**config.mk**
```make
export PLATFORM = asap7
export DESIGN_NAME = timer_counter
export DESIGN_NICKNAME = d
export VERILOG_FILES = /design/src/rtl/timer_counter.sv
export SDC_FILE = /design/constraint.sdc
export NUM_CORES = 1
export LEC_CHECK = 0
export BUFFER_PORTS_ARGS = -buffer_cell BUFx3_ASAP7_75t_R
export CAP_MARGIN = 20
export CELL_PAD_IN_SITES_DETAIL_PLACEMENT = 0
export CELL_PAD_IN_SITES_GLOBAL_PLACEMENT = 2
export CORE_ASPECT_RATIO = 0.7
export CORE_UTILIZATION = 35
export CORNER = BC
export CTS_CLUSTER_SIZE = 12
export DETAILED_ROUTE_END_ITERATION = 16
export PLACE_DENSITY_LB_ADDON = 0.05
export SETUP_SLACK_MARGIN = 50.0
export SKIP_LAST_GASP = 1
export SLEW_MARGIN = 20
export SYNTH_ARGS = -nofsm -noshare
export SYNTH_HDL_FRONTEND = slang
export SYNTH_SLANG_ARGS = --single-unit
```
**constraint.sdc**
```tcl
# times in ps, capacitances in fF
create_clock -name clk -period 199 [get_ports clk]
set_input_delay 19.9 -clock clk [delete_from_list [all_inputs] [get_ports clk]]
set_output_delay 19.9 -clock clk [all_outputs]
set_load 5 [all_outputs]
```
**src/rtl/timer_counter.sv**
```systemverilog
// timer_counter: memory-mapped programmable down-counter timer with one-shot and auto-reload modes.
// Latency: register writes land at the clk edge; dout is combinational from addr; irq is registered.
// Backpressure: none -- single-cycle bus port, every access completes in the cycle it is presented.
//
// Ports:
//   clk   - system clock, rising edge
//   reset - asynchronous active-low reset (0 = reset)
//   addr  - word select: 0 CTRL, 1 PRESET, 2 COUNT (read-only), 3 reserved (reads 0)
//   we    - write enable, sampled on rising clk
//   din   - write data
//   dout  - read data for the selected word
//   irq   - interrupt request (pending & CTRL.IM)
`timescale 1ns/1ps
module timer_counter #(
  parameter int DW = 32
) (
  input  logic          clk,
  input  logic          reset,
  input  logic [1:0]    addr,
  input  logic          we,
  input  logic [DW-1:0] din,
  output logic [DW-1:0] dout,
  output logic          irq
);

  typedef enum logic [1:0] {
    S_IDLE = 2'd0,
    S_LOAD = 2'd1,
    S_CNT  = 2'd2,
    S_INT  = 2'd3
  } state_t;

  localparam logic [DW-1:0] ONE = {{(DW-1){1'b0}}, 1'b1};

  state_t        state, state_nxt;
  logic [DW-1:0] count, count_nxt;
  logic [DW-1:0] preset;
  logic          en, im;
  logic [1:0]    mode;
  logic          irq_pending;

  logic          ctrl_wr, preset_wr;
  logic          en_eff;
  logic          auto_eff;
  logic          set_pend;
  logic          hw_en_clr;

  assign ctrl_wr   = we && (addr == 2'd0);
  assign preset_wr = we && (addr == 2'd1);

  // The FSM sees a CTRL write in the same cycle it is presented, so enabling
  // from IDLE and disabling from CNT both act at the write edge itself.
  assign en_eff   = ctrl_wr ? din[0] : en;
  assign auto_eff = ctrl_wr ? (din[2:1] == 2'b01) : (mode == 2'b01);

  always_comb begin
    state_nxt = state;
    count_nxt = count;
    set_pend  = 1'b0;
    hw_en_clr = 1'b0;
    case (state)
      S_IDLE: begin
        if (en_eff) state_nxt = S_LOAD;
      end
      S_LOAD: begin
        count_nxt = preset;
        state_nxt = S_CNT;
      end
      S_CNT: begin
        if (!en_eff) begin
          state_nxt = S_IDLE;
        end else if (count <= ONE) begin
          // PRESET=0 lands here too, so the counter never wraps.
          count_nxt = '0;
          state_nxt = S_INT;
        end else begin
          count_nxt = count - ONE;
        end
      end
      S_INT: begin
        set_pend = 1'b1;
        if (auto_eff) begin
          state_nxt = S_LOAD;
        end else begin
          hw_en_clr = 1'b1;
          state_nxt = S_IDLE;
        end
      end
      default: state_nxt = S_IDLE;
    endcase
  end

  always_ff @(posedge clk or negedge reset) begin
    if (!reset) begin
      state <= S_IDLE;
      count <= '0;
    end else begin
      state <= state_nxt;
      count <= count_nxt;
    end
  end

  always_ff @(posedge clk or negedge reset) begin
    if (!reset) begin
      en     <= 1'b0;
      mode   <= 2'b00;
      im     <= 1'b0;
      preset <= '0;
    end else begin
      if (ctrl_wr) begin
        // Hardware EN clear at the end of a one-shot beats a simultaneous write.
        en   <= din[0] & ~hw_en_clr;
        mode <= din[2:1];
        im   <= din[3];
      end else if (hw_en_clr) begin
        en <= 1'b0;
      end
      if (preset_wr) preset <= din;
    end
  end

  // Set beats a same-cycle CTRL write; the LOAD clear turns auto-reload
  // interrupts into a one-cycle pulse.
  always_ff @(posedge clk or negedge reset) begin
    if (!reset) begin
      irq_pending <= 1'b0;
    end else if (set_pend) begin
      irq_pending <= 1'b1;
    end else if (ctrl_wr || (state == S_LOAD)) begin
      irq_pending <= 1'b0;
    end
  end

  always_comb begin
    dout = '0;
    case (addr)
      2'd0:    dout = {{(DW-4){1'b0}}, im, mode, en};
      2'd1:    dout = preset;
      2'd2:    dout = count;
      default: dout = '0;
    endcase
  end

  assign irq = irq_pending & im;

endmodule

```
**asap7_excerpts/config.mk**
```make
# Excerpt of asap7/config.mk
# The design's config.mk overrides what is set with ?=.
export DONT_USE_CELLS          = *x1p*_ASAP7* *xp*_ASAP7*
export DONT_USE_CELLS          += SDF* ICG*
export PLACE_DENSITY ?= 0.60
export MIN_ROUTING_LAYER       ?= M2
export MIN_CLK_ROUTING_LAYER   ?= M4
export MAX_ROUTING_LAYER       ?= M7
```
**asap7_excerpts/tech.lef**
```lef
# Excerpt of asap7/lef/asap7_tech_1x_201209.lef
LAYER M1
  TYPE ROUTING ;
  DIRECTION VERTICAL ;
  PITCH 0.036 ;
  WIDTH 0.018 ;
END M1
LAYER M2
  TYPE ROUTING ;
  DIRECTION HORIZONTAL ;
  WIDTH 0.018 ;
  PITCH 0.045 0.036 ;
END M2
LAYER M3
  TYPE ROUTING ;
  DIRECTION VERTICAL ;
  PITCH 0.036 ;
  WIDTH 0.018 ;
END M3
LAYER M4
  TYPE ROUTING ;
  DIRECTION HORIZONTAL ;
  PITCH 0.048 ;
  WIDTH 0.024 ;
END M4
LAYER M5
  TYPE ROUTING ;
  DIRECTION VERTICAL ;
  PITCH 0.048 ;
  WIDTH 0.024 ;
END M5
LAYER M6
  TYPE ROUTING ;
  DIRECTION HORIZONTAL ;
  PITCH 0.064 ;
  WIDTH 0.032 ;
END M6
LAYER M7
  TYPE ROUTING ;
  DIRECTION VERTICAL ;
  PITCH 0.064 ;
  WIDTH 0.032 ;
  TYPE ROUTING ;
  DIRECTION VERTICAL ;
END M7
# Excerpt of asap7/lef/asap7sc7p5t_28_R_1x_220121a.lef
SITE asap7sc7p5t
  CLASS CORE ;
  SIZE 0.054 BY 0.270 ;
END asap7sc7p5t
```
**asap7_excerpts/setRC.tcl**
```tcl
# Excerpt of asap7/setRC.tcl
# kohm/um and fF/um, for estimates until the routed wires are extracted.
set_layer_rc -layer M2 -resistance 4.62311E-02 -capacitance 1.84542E-01
set_layer_rc -layer M3 -resistance 3.63251E-02 -capacitance 1.53955E-01
set_layer_rc -layer M4 -resistance 2.03083E-02 -capacitance 1.89434E-01
set_layer_rc -layer M5 -resistance 1.93005E-02 -capacitance 1.71593E-01
set_layer_rc -layer M6 -resistance 1.18619E-02 -capacitance 1.76146E-01
set_layer_rc -layer M7 -resistance 1.25311E-02 -capacitance 1.47030E-01
set_wire_rc -signal -resistance 3.23151E-02 -capacitance 1.73323E-01
set_wire_rc -clock -resistance 5.13971E-02 -capacitance 1.44549E-01
```
**asap7_excerpts/cells.lib**
```liberty
/* Excerpt of the cell library that the flow read, with its values unchanged. It holds, for a
   selection of cell families, the type with the most total area after synthesis. It also covers
   part of the worst setup path after synthesis. Delay tables are given for some arcs of that path.
   Further tables are examples, with their first few index points only. All files have the units and
   conditions of the first. Everything else is left out. */
/* asap7/lib/NLDM/asap7sc7p5t_AO_RVT_FF_nldm_211120.lib.gz */
library (asap7sc7p5t_AO_RVT_FF_nldm_211120) {
  delay_model : table_lookup;
  capacitive_load_unit (1,ff);
  leakage_power_unit : "1pW";
  time_unit : "1ps";
  voltage_unit : "1V";
  input_threshold_pct_fall : 50;
  input_threshold_pct_rise : 50;
  nom_temperature : 0;
  nom_voltage : 0.77;
  output_threshold_pct_fall : 50;
  output_threshold_pct_rise : 50;
  slew_lower_threshold_pct_fall : 10;
  slew_lower_threshold_pct_rise : 10;
  slew_upper_threshold_pct_fall : 90;
  slew_upper_threshold_pct_rise : 90;
  operating_conditions (PVT_0P77V_0C) {
    process : 1;
    temperature : 0;
    voltage : 0.77;
  }
  lu_table_template (delay_template_7x7_x1) {
    variable_1 : input_net_transition;
    variable_2 : total_output_net_capacitance;
  }
  cell (AO21x1_ASAP7_75t_R) {
    area : 0.08748;
    leakage_power () {
      value : 82.0151;
    }
    pin (Y) {
      direction : output;
      function : "(A1 * A2) + (B)";
      timing () {
        related_pin : "A2";
        timing_sense : positive_unate;
        timing_type : combinational;
        cell_rise (delay_template_7x7_x1) {
          index_1 ("5, 10, 20, 40, 80, 160, 320");
          index_2 ("0.72, 1.44, 2.88, 5.76, 11.52, 23.04, 46.08");
          values ( \
            "12.3905, 14.6609, 18.7278, 26.4243, 41.5564, 71.7318, 132", \
            "13.773, 16.0403, 20.1113, 27.8128, 42.9539, 73.1253, 133.401", \
            "15.9433, 18.2661, 22.3658, 30.0145, 45.1426, 75.31, 135.583", \
            "18.6427, 20.9522, 25.113, 32.9493, 48.1292, 78.3025, 138.572", \
            "22.2918, 24.644, 28.7704, 36.5386, 51.8416, 82.3442, 142.557", \
            "26.7957, 29.3292, 33.5759, 41.3537, 56.4963, 86.8103, 147.537", \
            "31.6977, 34.6586, 39.2014, 47.1008, 62.3716, 92.7601, 153.257" \
          );
        }
      }
    }
    pin (A1) {
      direction : input;
      capacitance : 0.620008;
    }
    pin (A2) {
      direction : input;
      capacitance : 0.634173;
    }
    pin (B) {
      direction : input;
      capacitance : 0.634463;
    }
  }
}
/* asap7/lib/NLDM/asap7sc7p5t_OA_RVT_FF_nldm_211120.lib.gz */
library (asap7sc7p5t_OA_RVT_FF_nldm_211120) {
  cell (OAI22x1_ASAP7_75t_R) {
    area : 0.1458;
    leakage_power () {
      value : 120.078;
    }
    pin (Y) {
      direction : output;
      function : "(!A1 * !A2) + (!B1 * !B2)";
    }
    pin (A1) {
      direction : input;
      capacitance : 1.19764;
    }
    pin (A2) {
      direction : input;
      capacitance : 1.33519;
    }
    pin (B1) {
      direction : input;
      capacitance : 1.10439;
    }
    pin (B2) {
      direction : input;
      capacitance : 1.24926;
    }
  }
}
/* asap7/lib/NLDM/asap7sc7p5t_SIMPLE_RVT_FF_nldm_211120.lib.gz */
library (asap7sc7p5t_SIMPLE_RVT_FF_nldm_250407) {
  lu_table_template (delay_template_7x7) {
    variable_1 : input_net_transition;
    variable_2 : total_output_net_capacitance;
  }
  cell (AND3x1_ASAP7_75t_R) {
    area : 0.08748;
    pin (Y) {
      direction : output;
      function : "(A * B * C)";
      timing () {
        related_pin : "B";
        timing_sense : positive_unate;
        timing_type : combinational;
        cell_rise (delay_template_7x7) {
          index_1 ("5, 10, 20, 40, 80, 160, 320");
          index_2 ("0.72, 1.44, 2.88, 5.76, 11.52, 23.04, 46.08");
          values ( \
            "16.7725, 19.377, 23.8259, 31.8249, 47.072, 77.2787, 137.556", \
            "17.7186, 20.3156, 24.7689, 32.771, 48.0234, 78.2219, 138.515", \
            "19.5793, 22.1907, 26.653, 34.652, 49.9277, 80.1295, 140.418", \
            "22.2795, 24.9614, 29.5257, 37.6974, 53.023, 83.2383, 143.532", \
            "26.2325, 28.9676, 33.5729, 41.7565, 57.2065, 87.5833, 147.897", \
            "31.7725, 34.6854, 39.4779, 47.7063, 63.1082, 93.4879, 153.993", \
            "39.2848, 42.629, 47.7858, 56.3258, 71.9671, 102.407, 162.912" \
          );
        }
      }
    }
    pin (A) {
      direction : input;
      capacitance : 0.653322;
    }
    pin (B) {
      direction : input;
      capacitance : 0.612447;
    }
    pin (C) {
      direction : input;
      capacitance : 0.645417;
    }
  }
  cell (NOR2x1_ASAP7_75t_R) {
    area : 0.08748;
    cell_leakage_power : 45.8729;
    leakage_power () {
      value : 45.8729;
    }
    pin (Y) {
      direction : output;
      function : "(!A * !B)";
    }
    pin (A) {
      direction : input;
      capacitance : 1.08944;
    }
    pin (B) {
      direction : input;
      capacitance : 1.10419;
    }
  }
}
/* asap7/lib/NLDM/asap7sc7p5t_SEQ_RVT_FF_nldm_220123.lib */
library (asap7sc7p5t_SEQ_RVT_FF_nldm_220123) {
  power_lut_template (passive_power_template_7x1) {
    variable_1 : input_transition_time;
  }
  cell (DFFASRHQNx1_ASAP7_75t_R) {
    area : 0.37908;
    leakage_power () {
      value : 190.671;
    }
    pin (QN) {
      direction : output;
      function : "IQN";
    }
    pin (CLK) {
      direction : input;
      capacitance : 0.503152;
      internal_power () {
        when : "(!D * !RESETN * !SETN * !QN)";
        rise_power (passive_power_template_7x1) {
          index_1 ("5, 10");
          values ( \
            "0.3345, 0.32966" \
          );
        }
      }
    }
    pin (D) {
      direction : input;
      capacitance : 0.623429;
    }
    pin (RESETN) {
      direction : input;
      capacitance : 0.802909;
    }
    pin (SETN) {
      direction : input;
      capacitance : 1.16446;
    }
    ff (IQN,IQNN) {
      clear : "!SETN";
      clocked_on : "CLK";
      next_state : "!D";
      preset : "!RESETN";
    }
  }
}
```
Word-level counts from Yosys, hierarchy flattened
Cells that the tools add are included.
{"block": "totals", "regBits": 71, "input_bits": 37, "output_inout_bits": 33, "elab_cells": 50}
{"block": "classes", "add_sub_neg": 1, "magnitude_cmp": 1, "n_eq_ne": 10, "mux": 18, "bitwise_logic": 3, "n_reduce_logical": 10}
{"operator": "$pmux W32 S3", "count": 1}
{"operator": "$mux W32", "count": 2}
{"operator": "$pmux W32 S2", "count": 1}
{"operator": "$le A32 B1 Y1 const B", "count": 1}
{"operator": "$sub A32 B1 Y32 const B", "count": 1}
{"operator": "$mux W1", "count": 10}
{"operator": "$eq A2 B1 Y1 const B", "count": 4}
{"operator": "$pmux W2 S4", "count": 1}
{"operator": "$eq A2 B2 Y1 const B", "count": 3}
{"operator": "$mux W2", "count": 3}
{"operator": "$reduce_bool A2 Y1", "count": 3}
{"operator": "$logic_not A2 Y1", "count": 2}
{"operator": "$ne A2 B2 Y1 const B", "count": 2}
{"operator": "$reduce_and A2 Y1", "count": 2}
{"operator": "$ne A3 B3 Y1 const B", "count": 1}
{"operator": "$and A1 B1 Y1", "count": 2}
{"operator": "$logic_and A1 B1 Y1", "count": 2}
{"operator": "$logic_or A1 B1 Y1", "count": 1}
{"operator": "$not A1 Y1", "count": 1}

Logic depth before layout (Yosys ltp)
{"block": "depth", "depth_word": 8, "depth_mapped": 9, "depth_no_buf": 7}

Worst setup path before layout
OpenSTA, ideal clock, no wires.
{"block": "synth_path", "path_type": "flip-flop to flip-flop", "start": "reg count[2]", "end": "reg count[26]", "setup_time_ps": 14.9, "arrival_ps": 194.0, "t_required_ps": 184.1, "setup_slack_ps": -9.9, "stages_incl_launch_ff": 8, "path_buffers": 2, "period_less_slack_ps": 208.9, "path_cell_list": "DFFASRHQNx1 BUFx2 AND4x1 BUFx3 AND3x1 AND3x1 AO21x1 AO32x1"}
{"block": "synth_via", "elab_chain_cells": 4, "elab_cells_between_ends": 5, "cone_classes": "add/sub (1); order compare (1); mux (3)"}
{"item": "start, declared", "line": "36", "rtl": "logic [DW-1:0] count, count_nxt;"}
{"item": "start signal, assigned", "line": "99", "rtl": "count <= count_nxt;"}
{"item": "$sub A32 B1 Y32 or $le A32 B1 Y1 (tied branches)", "line": "77, 72"}
{"item": "$mux W32 (*)", "line": "72", "rtl": "end else if (count <= ONE) begin"}
{"item": "$mux W32 (*)", "line": "70", "rtl": "if (!en_eff) begin"}
{"item": "$pmux W32 S2 (*)", "line": "61", "rtl": "case (state)"}
Mark *: on every way between the ends. The rest lies on a longest branch, timed or not. The select of a mux whose other input is x is not followed.
A chain may end at the register's enable or synchronous reset.

Worst setup path in the final report
{"block": "layout_path", "start": "reg count[6]", "end": "reg count[18]"}
The elaborated chain is that of the path after synthesis.

The excerpt's cells in the synthesized netlist
{"lib_cell": "DFFASRHQNx1", "count": 71, "total_area_um2": 26.915}
{"lib_cell": "OAI22x1", "count": 39, "total_area_um2": 5.686}
{"lib_cell": "AO21x1", "count": 60, "total_area_um2": 5.249}
{"lib_cell": "NOR2x1", "count": 40, "total_area_um2": 3.499}
{"lib_cell": "AND3x1", "count": 20, "total_area_um2": 1.750}
{"lib_cell": "types not in the excerpt (28)", "count": 260, "total_area_um2": 24.757}
{"lib_cell": "all cells", "count": 490, "total_area_um2": 67.855}

Slew, load and delay along the worst setup path after synthesis
OpenSTA, ideal clock, no wires.
{"block": "synth_path_start", "path_type": "flip-flop to flip-flop", "launch_clk_at_ps": 0.0}
{"lib_cell": "DFFASRHQNx1", "pins": "CLK->QN", "edges": "rise->rise", "in_slew_ps": 0.0, "fanout": 1, "load_cap_fF": 0.58, "arc_delay_ps": 34.7, "t_out_ps": 34.7}
{"lib_cell": "BUFx2", "pins": "A->Y", "edges": "rise->rise", "in_slew_ps": 12.5, "fanout": 6, "load_cap_fF": 5.73, "arc_delay_ps": 21.4, "t_out_ps": 56.1}
{"lib_cell": "AND4x1", "pins": "C->Y", "edges": "rise->rise", "in_slew_ps": 19.9, "fanout": 5, "load_cap_fF": 3.14, "arc_delay_ps": 31.9, "t_out_ps": 88.0}
{"lib_cell": "BUFx3", "pins": "A->Y", "edges": "rise->rise", "in_slew_ps": 25.0, "fanout": 10, "load_cap_fF": 7.57, "arc_delay_ps": 23.0, "t_out_ps": 111.0}
{"lib_cell": "AND3x1", "pins": "C->Y", "edges": "rise->rise", "in_slew_ps": 18.5, "fanout": 6, "load_cap_fF": 5.25, "arc_delay_ps": 32.5, "t_out_ps": 143.5}
{"lib_cell": "AND3x1", "pins": "B->Y", "edges": "rise->rise", "in_slew_ps": 35.2, "fanout": 1, "load_cap_fF": 0.63, "arc_delay_ps": 21.3, "t_out_ps": 164.8}
{"lib_cell": "AO21x1", "pins": "A2->Y", "edges": "rise->rise", "in_slew_ps": 9.2, "fanout": 1, "load_cap_fF": 0.44, "arc_delay_ps": 12.7, "t_out_ps": 177.4}
{"lib_cell": "AO32x1", "pins": "B2->Y", "edges": "rise->rise", "in_slew_ps": 6.2, "fanout": 1, "load_cap_fF": 0.62, "arc_delay_ps": 16.5, "t_out_ps": 194.0}
{"block": "synth_capture", "arrival_ps": 194.0, "t_required_ps": 184.1, "setup_slack_ps": -9.9}

==> metrics.cfg <==
[outcome]
status=finished clean

[grt]
gr-usage-all-layers_pct=9.02
grt_use_m3_pct=16.6
top_usage_layer=M2
gr-total-overflow=0
grt_max_degree=46
grt_pass1_wl_um=2850
grt_pass1_vias=5636
grtUsagem4_pct=3.00
m2_usage_pct=22.7

[floorplanning]
coreArea_um2=188
die_height_um=13.6
num_io_pins=70
num_rows=42
chipWidth_um=18.6
die_area_um2=254
initial_core_util_pct=36.1

[cells_and_area]
area_growth_pct=41.7
layout-drive-gt1-share_pct=43.5
nets=829
design_area_um2=96.2
diodes=0

[detailed_routing]
wl_um=1840
vias_per_cell=6.95
drt-wirelength-per-cell_um=2.10
firstDrtPassIters=4
drtIter0Drc=116
drc=0
route.vias.total=6111
ant_nets=0

[synthesis]
ys_seq_area_share_pct=39.7
synth_area_leader_cell=DFFASRHQNx1
async_flop_share_pct=100
syn_inst=490
synthTopCellsByCount=DFFASRHQNx1 (71), AO21x1 (60), BUFx2 (40), NOR2x1 (40), OAI22x1 (39)
yosys_warnings=1
syn_area_per_cell_um2=0.138
yosysUniqueCellTypes=33
ys.flop_type=DFFASRHQNx1
synth_area_leaders=DFFASRHQNx1 (40%), OAI22x1 (8.4%), AO21x1 (7.7%)
synth.most_common_cell=DFFASRHQNx1
synth_seq_cells=71
synth_top_area_share_pct=39.7
netlist_area_um2=67.9

[cts]
htreeDepth=3
clk_latency_ps=48
cts_buffers=9
cts_tree=built
cts_root_buf=BUFx4
clkTransAtPathRegs_ps=16
clockBufferDepth=2
clkSinkCount=71

[power_and_ir_drop]
powerDensity_mw_per_mm2=37400
swShare_pct=40.9
p_sw_w=0.00147
internal-power_w=0.00213
power_frac_seq_pct=26.1
p_clk_share_pct=10.7
vdd_ir_drop_max_mv=14.1
leakage_nw=51.1
comb_power_share_pct=63.2

[setup_path]
critPathRequiredTime_ps=233
r2r_cells=6
endpoint_kind=register
critPathMaxFanout=4
cp-start-kind=register
critPathArrivalTime_ps=231
critPathKind=register to register

[timing]
rsz0062_at_grt=true
period_share_pct=99.4
finClkSkew_ps=2.88
finalSetupViolCount=0
final.hold.worst_slack_ps=3.20
slew_violations=0
relSlewSlack_pct=59.9
hold_violations=0
worst_pin_slew_ps=128
final.min_clock_period_ps=198
clock.fmax_ghz=5.06

[placement]
gp_congestion=0.584
io_buffers=69
place_hpwl_um=1300
place_area_um2=83.2

[worst_hold_path]
min_path_type=primary input to async pin

[run]
maxCapViolations=0

path summary, 6_finish.rpt:
kind	slack (ps)	endpoint	startpoint
setup reg to reg	1	count[18]	count[6]
setup / recovery	1	count[18]	count[6]
min in group clk	5	preset[9]	din[9]
hold / removal	3	count[19]	reset
max in group asynchronous	124	count[16]	reset
hold reg to reg	44	count[31]	preset[31]
per-stage QoR:
| stage | setup TNS (ps) | instances | util [%] | power, W | setup WS [ps] |
|---|---|---|---|---|---|
| 5_1_grt | -10.5 | 879 | 51.2 | 0.00372 | -2.30 |
| 6_report | 0 | 879 | 51.2 | 0.00360 | 1.25 |
| 3_3_place_gp | 0 | 740 | 44.3 | 0.00284 | 3.84 |
| 2_1_floorplan | -0.951 | 560 | - | 0.00246 | -0.951 |
| 4_1_cts | 0 | 861 | 49.9 | 0.00348 | 2.91 |
| 3_5_place_dp | 0 | 740 | 44.3 | 0.00284 | 2.14 |
routing by layer:
layer / wire length (um) / vias up / part of all wire (%)
M2: 821 / 3454 / 45
M3: 835 / 313 / 45
M5: 41 / 0 / 2.2
M1: - / 2299 / -
M6: 0 / 0 / 0
M7: 0 / - / 0
M4: 147 / 45 / 8.0
critical path, stage by stage, from the launching register on:
cell and delay [ps]:
DFFASRHQNx1 49, BUFx3 17, AND4x1 19, AND4x2 32, AND5x1 31, XNOR2x2 22, AO21x1 13
sequential cells by signal, indices dropped and copies added, names as in the netlist:
signal       flops
count           32
preset          32
im               1
en               1
state            2
mode             2
irq_pending      1
cell type report:
cell class,count,area [um^2]
Clock buffer,14,1.65
Fill cell,1055,91.8
Inverter,28,1.46
Multi-Input combinational cell,337,36.4
Sequential cell,71,26.9
Tap cell,84,2.45
Tie cell,71,3.11
Timing Repair Buffer,274,24.2
cells in the final DEF (no fill, tap or decap), types with 8 or more instances in the layout:
cell and instances:
DFFASRHQNx1 71, AO21x1 59, INVx1 23, AO22x1 8
BUFx2 70, NAND2x1 33, TIEHIx1 71, AOI21x1 10
AND3x1 17, AND2x2 20, AND4x1 25, AO32x1 20
BUFx4 9, OAI21x1 12, NOR2x1 40, BUFx3 184
OAI22x1 39, BUFx6f 20
kinds of logic (layout without fill, tap and decap cells):
logic type / count (synthesis) / count (layout) / synth area share (%)
compound gates: 161 / 161 / 27.2
xor+xnor: 3 / 3 / 0.709
other cells: 1 / 71 / 0.0645
buf+inv: 81 / 316 / 8.34
simple gates: 173 / 173 / 24.0
flops: 71 / 71 / 39.7
power by group through the flow:
stage | clock (W) | combinational, W | sequential (W)
5_1_grt | 0.000406 | 0.00236 | 0.000952
3_5_place_dp | 0 | 0.00189 | 0.000956
6_report | 0.000384 | 0.00227 | 0.000939
2_1_floorplan | 0 | 0.00156 | 0.000900
3_3_place_gp | 0 | 0.00189 | 0.000955
4_1_cts | 0.000393 | 0.00215 | 0.000939
timing repair:
item / CTS / global route
pin swaps: 25 / 17
setup buffers: 39 / 18
hold buffers: 68 / 0
gates resized for setup: 21 / 12
setup endpoints to repair: 66 / 66
endpoints found under the hold margin: 68 / 0
Note: power is estimated with default switching activity, not from simulation.
